<file path="config.mk">
export PLATFORM = ihp-sg13g2
export DESIGN_NAME = conv_win3x3_flat
export DESIGN_NICKNAME = d
export VERILOG_FILES = /design/src/rtl/cnn_pkg.sv /design/src/rtl/conv_win3x3_if.sv /design/src/rtl/win_linebuf.sv /design/src/rtl/conv_win3x3.sv /design/src/flat_wrapper.sv
export SDC_FILE = /design/constraint.sdc
export NUM_CORES = 2
export LEC_CHECK = 0
export CAP_MARGIN = 5
export CORE_MARGIN = 25
export CORE_UTILIZATION = 60
export DETAILED_ROUTE_END_ITERATION = 16
export DONT_BUFFER_PORTS = 1
export PLACE_DENSITY = 0.9
export SYNTH_ARGS = -nofsm -noshare
export SYNTH_HDL_FRONTEND = slang
export SYNTH_SLANG_ARGS = --single-unit
</file>
<file path="constraint.sdc">
create_clock -name rclk -period 2.8 [get_ports rclk]
set_input_delay 0.42 -clock rclk [delete_from_list [all_inputs] [get_ports rclk]]
set_output_delay 0.42 -clock rclk [all_outputs]
set_load 0.005 [all_outputs]
</file>
<file path="src/rtl/cnn_pkg.sv">
// Shared constants and helpers for the 3x3 window front end of the CNN pipeline.
package cnn_pkg;

    // Default pixel width and image geometry
    localparam int unsigned W_DEF  = 32;
    localparam int unsigned IW_DEF = 28;
    localparam int unsigned IH_DEF = 28;

    // Window geometry; window slot (r, c) lives at index WIN_COLS*r + c
    localparam int unsigned WIN_ROWS = 3;
    localparam int unsigned WIN_COLS = 3;
    localparam int unsigned WIN_N    = WIN_ROWS * WIN_COLS;
    localparam int unsigned WIN_TOP  = 0;
    localparam int unsigned WIN_MID  = 1;
    localparam int unsigned WIN_BOT  = 2;

    // Bits needed to count 0..n-1 (never less than 1)
    function automatic int unsigned clog2w(input int unsigned n);
        int unsigned r;
        r = 1;
        for (int unsigned i = 1; i < 32; i++) begin
            if ((32'd1 << i) < n) r = i + 1;
        end
        return r;
    endfunction

endpackage

</file>
<file path="src/rtl/conv_win3x3_if.sv">
// Window output handshake: valid/ready with data and end-of-frame marker.
interface conv_win3x3_if
    import cnn_pkg::*;
#(
    parameter int unsigned W = W_DEF
) ();

    logic               win_valid;
    logic               win_ready;
    logic [9*W-1:0]     win_data;
    logic               win_last;

    modport master (
        output win_valid,
        output win_data,
        output win_last,
        input  win_ready
    );

    modport slave (
        input  win_valid,
        input  win_data,
        input  win_last,
        output win_ready
    );

endinterface

</file>
<file path="src/rtl/win_linebuf.sv">
// Two chained IW-deep line buffers; one write per consumed pixel, contents never reset.
module win_linebuf
    import cnn_pkg::*;
#(
    parameter int unsigned W  = W_DEF,
    parameter int unsigned IW = IW_DEF
) (
    input  logic         clk_i,
    input  logic         en_i,
    input  logic [W-1:0] din_i,
    output logic [W-1:0] row1_o,   // pixel one row above the incoming one
    output logic [W-1:0] row2_o    // pixel two rows above the incoming one
);

    logic [W-1:0] line1_q [IW];
    logic [W-1:0] line1_d [IW];
    logic [W-1:0] line2_q [IW];
    logic [W-1:0] line2_d [IW];

    // Shift both lines by one pixel on each enabled cycle; line 2 is fed from line 1's tail
    always_comb begin
        line1_d = line1_q;
        line2_d = line2_q;
        if (en_i) begin
            line1_d[0] = din_i;
            line2_d[0] = line1_q[IW-1];
            for (int i = 1; i < IW; i++) begin
                line1_d[i] = line1_q[i-1];
                line2_d[i] = line2_q[i-1];
            end
        end
    end

    // Line storage
    always_ff @(posedge clk_i) begin
        line1_q <= line1_d;
        line2_q <= line2_d;
    end

    assign row1_o = line1_q[IW-1];
    assign row2_o = line2_q[IW-1];

endmodule

</file>
<file path="src/rtl/conv_win3x3.sv">
// 3x3 sliding-window generator fed by a 1-cycle-latency FIFO, with a 2-entry input skid.
module conv_win3x3
    import cnn_pkg::*;
#(
    parameter int unsigned W  = W_DEF,
    parameter int unsigned IW = IW_DEF,
    parameter int unsigned IH = IH_DEF
) (
    input  logic          rclk,
    input  logic          rrst,
    input  logic          rclr,
    input  logic [W-1:0]  din,
    input  logic          rempty,
    output logic          re,
    conv_win3x3_if.master win,
    output logic          frame_done
);

    localparam int unsigned CW = clog2w(IW);
    localparam int unsigned RW = clog2w(IH);

    logic          clr;
    logic          push;
    logic          consume;
    logic [W-1:0]  pix;
    logic [W-1:0]  lb_row1;
    logic [W-1:0]  lb_row2;

    logic [1:0]    skid_cnt_q, skid_cnt_d;
    logic [W-1:0]  skid_q [2];
    logic [W-1:0]  skid_d [2];
    logic          inflight_q, inflight_d;
    logic [CW-1:0] col_q, col_d;
    logic [RW-1:0] row_q, row_d;
    logic [W-1:0]  win_q [WIN_N];
    logic [W-1:0]  win_d [WIN_N];
    logic          win_valid_q, win_valid_d;
    logic          win_last_q, win_last_d;
    logic          frame_done_q, frame_done_d;

    assign clr = rrst | rclr;

    // Never issue a read that the skid could not absorb; a read during clear would be discarded
    assign re = !clr && !rempty && ((skid_cnt_q + {1'b0, inflight_q}) < 2'd2);

    // Next-state for skid, counters, window and output handshake
    always_comb begin
        push         = inflight_q;
        consume      = (skid_cnt_q != 2'd0) && (!win_valid_q || win.win_ready);
        pix          = skid_q[0];
        skid_d       = skid_q;
        skid_cnt_d   = skid_cnt_q + {1'b0, push} - {1'b0, consume};
        inflight_d   = re;
        col_d        = col_q;
        row_d        = row_q;
        win_d        = win_q;
        win_valid_d  = win_valid_q;
        win_last_d   = win_last_q;
        frame_done_d = win_valid_q && win.win_ready && win_last_q;

        case ({push, consume})
            2'b10: skid_d[skid_cnt_q[0]] = din;
            2'b01: skid_d[0] = skid_q[1];
            2'b11: begin
                if (skid_cnt_q == 2'd1) begin
                    skid_d[0] = din;
                end else begin
                    skid_d[0] = skid_q[1];
                    skid_d[1] = din;
                end
            end
            default: ;
        endcase

        if (consume) begin
            for (int r = 0; r < 3; r++) begin
                win_d[3*r]     = win_q[3*r+1];
                win_d[3*r + 1] = win_q[3*r+2];
            end
            win_d[WIN_COLS*WIN_TOP + 2] = lb_row2;
            win_d[WIN_COLS*WIN_MID + 2] = lb_row1;
            win_d[WIN_COLS*WIN_BOT + 2] = pix;

            if (col_q == CW'(IW - 1)) begin
                col_d = '0;
                row_d = (row_q == RW'(IH - 1)) ? '0 : row_q + RW'(1);
            end else begin
                col_d = col_q + CW'(1);
            end

            // Window columns are all from the current frame once col >= 2 and row >= 2
            win_valid_d = (row_q >= RW'(2)) && (col_q >= CW'(2));
            win_last_d  = win_valid_d && (row_q == RW'(IH - 1)) && (col_q == CW'(IW - 1));
        end else if (win_valid_q && win.win_ready) begin
            win_valid_d = 1'b0;
            win_last_d  = 1'b0;
        end
    end

    // Control and window state, cleared by reset or frame abort
    always_ff @(posedge rclk) begin
        if (clr) begin
            skid_cnt_q   <= '0;
            inflight_q   <= 1'b0;
            col_q        <= '0;
            row_q        <= '0;
            win_valid_q  <= 1'b0;
            win_last_q   <= 1'b0;
            frame_done_q <= 1'b0;
            for (int i = 0; i < WIN_N; i++) win_q[i] <= '0;
        end else begin
            skid_cnt_q   <= skid_cnt_d;
            inflight_q   <= inflight_d;
            col_q        <= col_d;
            row_q        <= row_d;
            win_valid_q  <= win_valid_d;
            win_last_q   <= win_last_d;
            frame_done_q <= frame_done_d;
            win_q        <= win_d;
        end
    end

    // Skid payload; only meaningful below skid_cnt_q
    always_ff @(posedge rclk) begin
        skid_q <= skid_d;
    end

    win_linebuf #(
        .W  (W),
        .IW (IW)
    ) u_linebuf (
        .clk_i  (rclk),
        .en_i   (consume && !clr),
        .din_i  (pix),
        .row1_o (lb_row1),
        .row2_o (lb_row2)
    );

    // Flatten the window registers onto the output bus
    always_comb begin
        win.win_data = '0;
        for (int i = 0; i < WIN_N; i++) begin
            win.win_data[i*W +: W] = win_q[i];
        end
    end

    assign win.win_valid = win_valid_q;
    assign win.win_last  = win_last_q;
    assign frame_done    = frame_done_q;

endmodule
</file>
<file path="src/flat_wrapper.sv">
// flat-port wrapper written by rule: the top's interface ports become plain ports
module conv_win3x3_flat import cnn_pkg::*;
#(
    parameter int unsigned W  = W_DEF,
    parameter int unsigned IW = IW_DEF,
    parameter int unsigned IH = IH_DEF
)
  (rclk, rrst, rclr, din, rempty, re, frame_done, win_win_valid, win_win_data, win_win_last, win_win_ready);
  conv_win3x3_if #(.W(W)) win_i ();
  input  logic rclk;
  input  logic rrst;
  input  logic rclr;
  input  logic [W-1:0] din;
  input  logic rempty;
  output logic re;
  output logic frame_done;
  output wire logic [$bits(win_i.win_valid)-1:0] win_win_valid;
  output wire logic [$bits(win_i.win_data)-1:0] win_win_data;
  output wire logic [$bits(win_i.win_last)-1:0] win_win_last;
  input wire logic [$bits(win_i.win_ready)-1:0] win_win_ready;
  assign win_win_valid = win_i.win_valid;
  assign win_win_data = win_i.win_data;
  assign win_win_last = win_i.win_last;
  assign win_i.win_ready = win_win_ready;
  conv_win3x3 #(.W(W), .IW(IW), .IH(IH)) u_core (.rclk(rclk), .rrst(rrst), .rclr(rclr), .din(din), .rempty(rempty), .re(re), .win(win_i), .frame_done(frame_done));
endmodule
</file>
# After elaboration in Yosys (flattened, before gate mapping)
# Index checks and enable logic that the tools add are counted.
# word_totals
romBits,0
latchBits,0
ff_bits,2160
mem_bits_rw,0
mem_count,0
# classes
addsub,4
n_reduce_logical,20
n_eq_ne,7
div_mod_pow,0
n_mul,0
magnitude_cmp,5
shift,0
bitwise_logic,2
mux,12
# ops
op,n
32-bit two-way mux,3
32-bit one-hot mux with 3 select lines,1
64-bit bitwise mux,1
32-bit one-hot mux with 2 select lines,1
32-bit demux with 1-bit select,1
5-bit by 1-bit adder with 5-bit output (second input constant),2
5-bit == test (second input constant),2
5-bit by 2-bit >= comparator with 1-bit output (second input constant),2
1-bit logical AND,10
5-bit two-way mux,2
2-bit nonzero test,3
2-bit by 1-bit == test with 1-bit output (second input constant),2
2-bit == test (second input constant),2
2-bit AND reduction,2
1-bit zero test,3
1-bit two-way mux,3
3-bit nonzero test,1
2-bit by 1-bit adder with 2-bit output,1
2-bit >= comparator (second input constant),1
2-bit by 1-bit < comparator with 1-bit output (second input constant),1
2-bit < comparator (second input constant),1
2-bit inequality test (second input constant),1
1-bit NOT with 2-bit output,1
2-bit by 1-bit subtractor with 2-bit output,1
2 further kinds,2

# Longest topological paths before layout
# logic_depth
ltp_word,7
mapped_depth,11

# Hierarchy
# Synthesis repeated with hierarchy kept, for this count alone.
# unflattened
cells_unflattened,5466
hier_area_um2,158849.5
# modules_own_cells
module,area_per_inst_um2,cells_per_inst,n_inst,seq_area_each_um2
win_linebuf,129796.7,3858,1,87787.9
conv_win3x3,29052.8,1608,1,18027.9

# Least setup slack after synthesis
# Ideal clock, no wire load.
# synth_path
kind,input-to-reg
start,input port win_win_ready
end,register u_core.u_linebuf.line2_q[864] (netlist name)
path_buffers,6
setup_time_ps,122
stages,10
arrival_time_ps,1286
setup_slack_ps,1393
cell_sequence,nand2b_1 -> buf_4 -> nand2_2 -> buf_8 -> nor2_2 -> buf_8 -> buf_16 -> buf_16 -> buf_16 -> mux2_1
# synth_via
elab_chain_len,3
# synth_rtl
item,line_no,source
"start, declared",flat_wrapper.sv:20,input wire logic [$bits(win_i.win_ready)-1:0] win_win_ready;
1-bit logical OR,conv_win3x3.sv:49,consume = (skid_cnt_q != 2'd0) && (!win_valid_q || win.win_ready);
1-bit logical AND,conv_win3x3.sv:49,
1-bit logical AND,conv_win3x3.sv:133,".en_i (consume && !clr),"
"end signal, assigned",win_linebuf.sv:37,line2_q <= line2_d;
"end, declared",win_linebuf.sv:17,logic [W-1:0] line2_q [IW];
# No other way between the ends.
# A chain may end at the register's enable or synchronous reset.

# Worst setup path after layout
# layout_path
start,register u_core.win_valid_q (netlist: u_core.win.win_valid)
end,register u_core.u_linebuf.line2_q[107] (netlist name)
# layout_via
elab_chain_len,4
# layout_rtl
item,line_no,source
"start, declared",conv_win3x3.sv:37,"logic win_valid_q, win_valid_d;"
"start signal, assigned",conv_win3x3.sv:116,win_valid_q <= win_valid_d;
1-bit zero test,conv_win3x3.sv:49,
1-bit logical OR,conv_win3x3.sv:49,
1-bit logical AND,conv_win3x3.sv:49,
1-bit logical AND,conv_win3x3.sv:133,
# No other way between the ends.

==> results.cfg <==
[setup_path]
rr_worst_depth = 9
worstPathRequired_ns = 3.11
cp_max_fo = 8
worstSetupEndpointType = flop
path_cells = nand2b_1 > nand2_2 > nor2_2 > buf_16 > buf_8 > buf_2 > buf_1 > buf_1 > mux2_1
critPathMostFrequentCell = buf_1
cp.arrival_ns = 2.53
crit_slowest_cell = nor2_2
cp-start-kind = flop
crit_type = flop to flop
cp_slowest_stage_delay_ns = 0.34

[synth]
synth_largest_area_cell = dfrbpq_1
synth.avg_cell_area_sq_um = 29.21
yosysSeqAreaShare_pct = 66.94
yosys.cell_count.top_type = dfrbpq_1
yosys-top-cells-area = dfrbpq_1, mux2_1, buf_16, nand2_1, a21oi_1
synth-seq-cells = 2160
yosys.area.top_type_share_pct = 66.94
yosysUniqueCellTypes = 34
synthTopCellsByCount = dfrbpq_1, mux2_1, nand2_1
synth_warnings = 1
syn_inst = 5411
synthFlopType = dfrbpq_1
synthesis.area_sq_um = 158100

[sta]
tightest_slew_ns = 0.5804
period_share_pct = 79.00
setup_ws_ns = 0.5880
relSlewSlack_pct = 76.85
fin_skew_ns = 0.02529
setup-violations-final = 0
final_hold_viol_count = 0
final_max_slew_viol_count = 0
fin_crit_ns = 2.212
rsz0062_at_grt = no
drv_fanout = 1
setup_tns_ns = 0
timing.fmax_mhz = 452.1

[placement]
hpwl_um = 165900
io_buffers = 0
place_congestion = 0.4958
pre_cts_ws_ns = 0.4986
place_area_sq_um = 167700

[detailed_routing]
dr.pass1.iters = 5
drt-initial-drc-count = 3810
wl_per_cell_um = 34.92
drtAntennaViolNets = 0
vias_per_cell = 6.117
drt_wl_total_um = 285900
dr_total_vias = 50080
drc = 0

[power_and_ir_drop]
p_per_area_nw_per_um2 = 398.5
p_sw_mw = 11.00
seq_power_share_pct = 57.5
swShare_pct = 14.83
leakagePower_nw = 6343
power_mw = 74.18
p_clk_share_pct = 40.9
peakVddDrop_mv = 7.956
p_int_mw = 63.18
combinationalPowerShare_pct = 1.6

[hold_path]
hp-class = primary input to flop
min_path_cells = 1

[global_routing]
antenna_found_initial = 3
grt_overflow = 0
grt_pass1_vias = 51370
grt_max_degree = 17
grt_usage_pct = 10.81
grt_pass1_wl_um = 411000

[floorplan]
num_rows = 135
nWellTaps = 0
die_h_um = 563.3
start_util_pct = 60.42
ios = 329
core_area_sq_um = 261600
fp.dieW_um = 563.3
dieArea_sq_um = 317300

[cells_and_area]
area_delta_synth_final_pct = 17.78
nNetsFinal = 8184
diodes = 0
fillers = 9059
seqCellArea_sq_um = 105800
final_area_sq_um = 186200
drive_gt1_share_pct = 6.046
multi_input_area_sq_um = 41600

[cts]
cts_sinks = 2160
insertion_delay_ns = 0.45
clk_pin_slew_ns = 0.03
clk_root_buffer_cell = buf_16
ctsHoldBuffers = 25
cts-htree-levels = 6
cts_resized = 0
clockBufferDepth = 4
numCtsBuffers = 351
cts_tree = done
cts_post_setup_buffers_inserted = 0

[outcome]
violations = max-fanout violations
status = finished, violations left

[run]
cap_violations = 0
## metal layers
layer	vias up	wire length, um	GRT usage (%)	part of all wire, %
Metal4	24	18510	0.8457	6.5
Metal5	-	306	0	0.11
Metal2	24040	170600	30.56	60
Metal1	24030	-	-	-
Metal3	1981	96460	13.58	34
## through the flow
step	util, %	hold WS [ns]	instances
3_3_place_gp	64.10	0.2853	7752
6_report	71.17	0.1259	8187
4_1_cts	71.09	0.0001045	8174
3_5_place_dp	64.12	0.2939	7756
2_1_floorplan	-	0.2708	7570
5_1_grt	71.17	-0.02273	8187
## registers in the layout (all words and copies together) (netlist names)
name                      cells
u_core.row_q                  5
u_core.frame_done             1
u_core.win.win_valid          1
u_core.u_linebuf.row2_o      32
u_core.win.win_last           1
u_core.col_q                  5
u_core.skid_q                32
u_core.u_linebuf.line1_q    864
u_core.win.win_data         288
u_core.pix                   32
u_core.skid_cnt_q             2
u_core.inflight_q             1
u_core.u_linebuf.line2_q    864
u_core.u_linebuf.row1_o      32
## cell type report
type	count	share of cell area, %
clock buffers	393	9.575
flip-flops and latches	2160	56.84
inverters	39	0.1140
repair buffers	574	2.709
multi-input cells	2861	22.34
tie cells	2160	8.420
## power by group through the flow
stage,registers (mW),logic (mW),clock network [mW]
floorplan,42.8,0.939,0
global placement,43.0,0.912,0
detailed placement,43.0,0.939,0
CTS,42.7,1.00,30.1
global route,42.7,1.32,31.4
finish,42.7,1.20,30.3
## placed cells by master (no fill, tap or decap), drive strengths merged, types with 2 or more instances in the layout
master,instances
or3,2
a22oi,32
nand2b,5
nor2,10
nor4,5
nand3b,2
mux2,1825
a21o,2
buf,929
or2,3
dlygate4sd3,38
nand3,35
xnor2,4
dfrbpq,2160
tiehi,2160
o21ai,5
nor3,7
nor2b,5
nand2,582
a21oi,328
inv,39
nand4,4
## worst max-delay path: cells and delay by family, from the launching register on
| family | cells | cell delay [ns] |
|---|---|---|
| buffers and inverters | 5 | 0.85 |
| AND/OR/NAND/NOR | 3 | 0.76 |
| multiplexers | 1 | 0.25 |
| flip-flops | 1 | 0.24 |
## final timing paths
path	startpoint	to	slack [ns]
worst max register to register	u_core.win.win_valid	u_core.u_linebuf.line2_q[107]	0.59
worst min-delay path	din[3]	u_core.skid_q[3]	0.13
worst min register to register	u_core.u_linebuf.row2_o[21]	u_core.win.win_data[85]	0.30
worst max-delay path	u_core.win.win_valid	u_core.u_linebuf.line2_q[107]	0.59
## kinds of logic after synthesis
family          after synthesis  synth area share [%]
compound gates              367                 2.147
xor+xnor                      5               0.04591
buf+inv                     389                 6.736
flops                      2160                 66.94
mux                        1825                 20.95
other cells                   1              0.004591
simple gates                664                 3.175
Power figures use the tool's default switching activity.
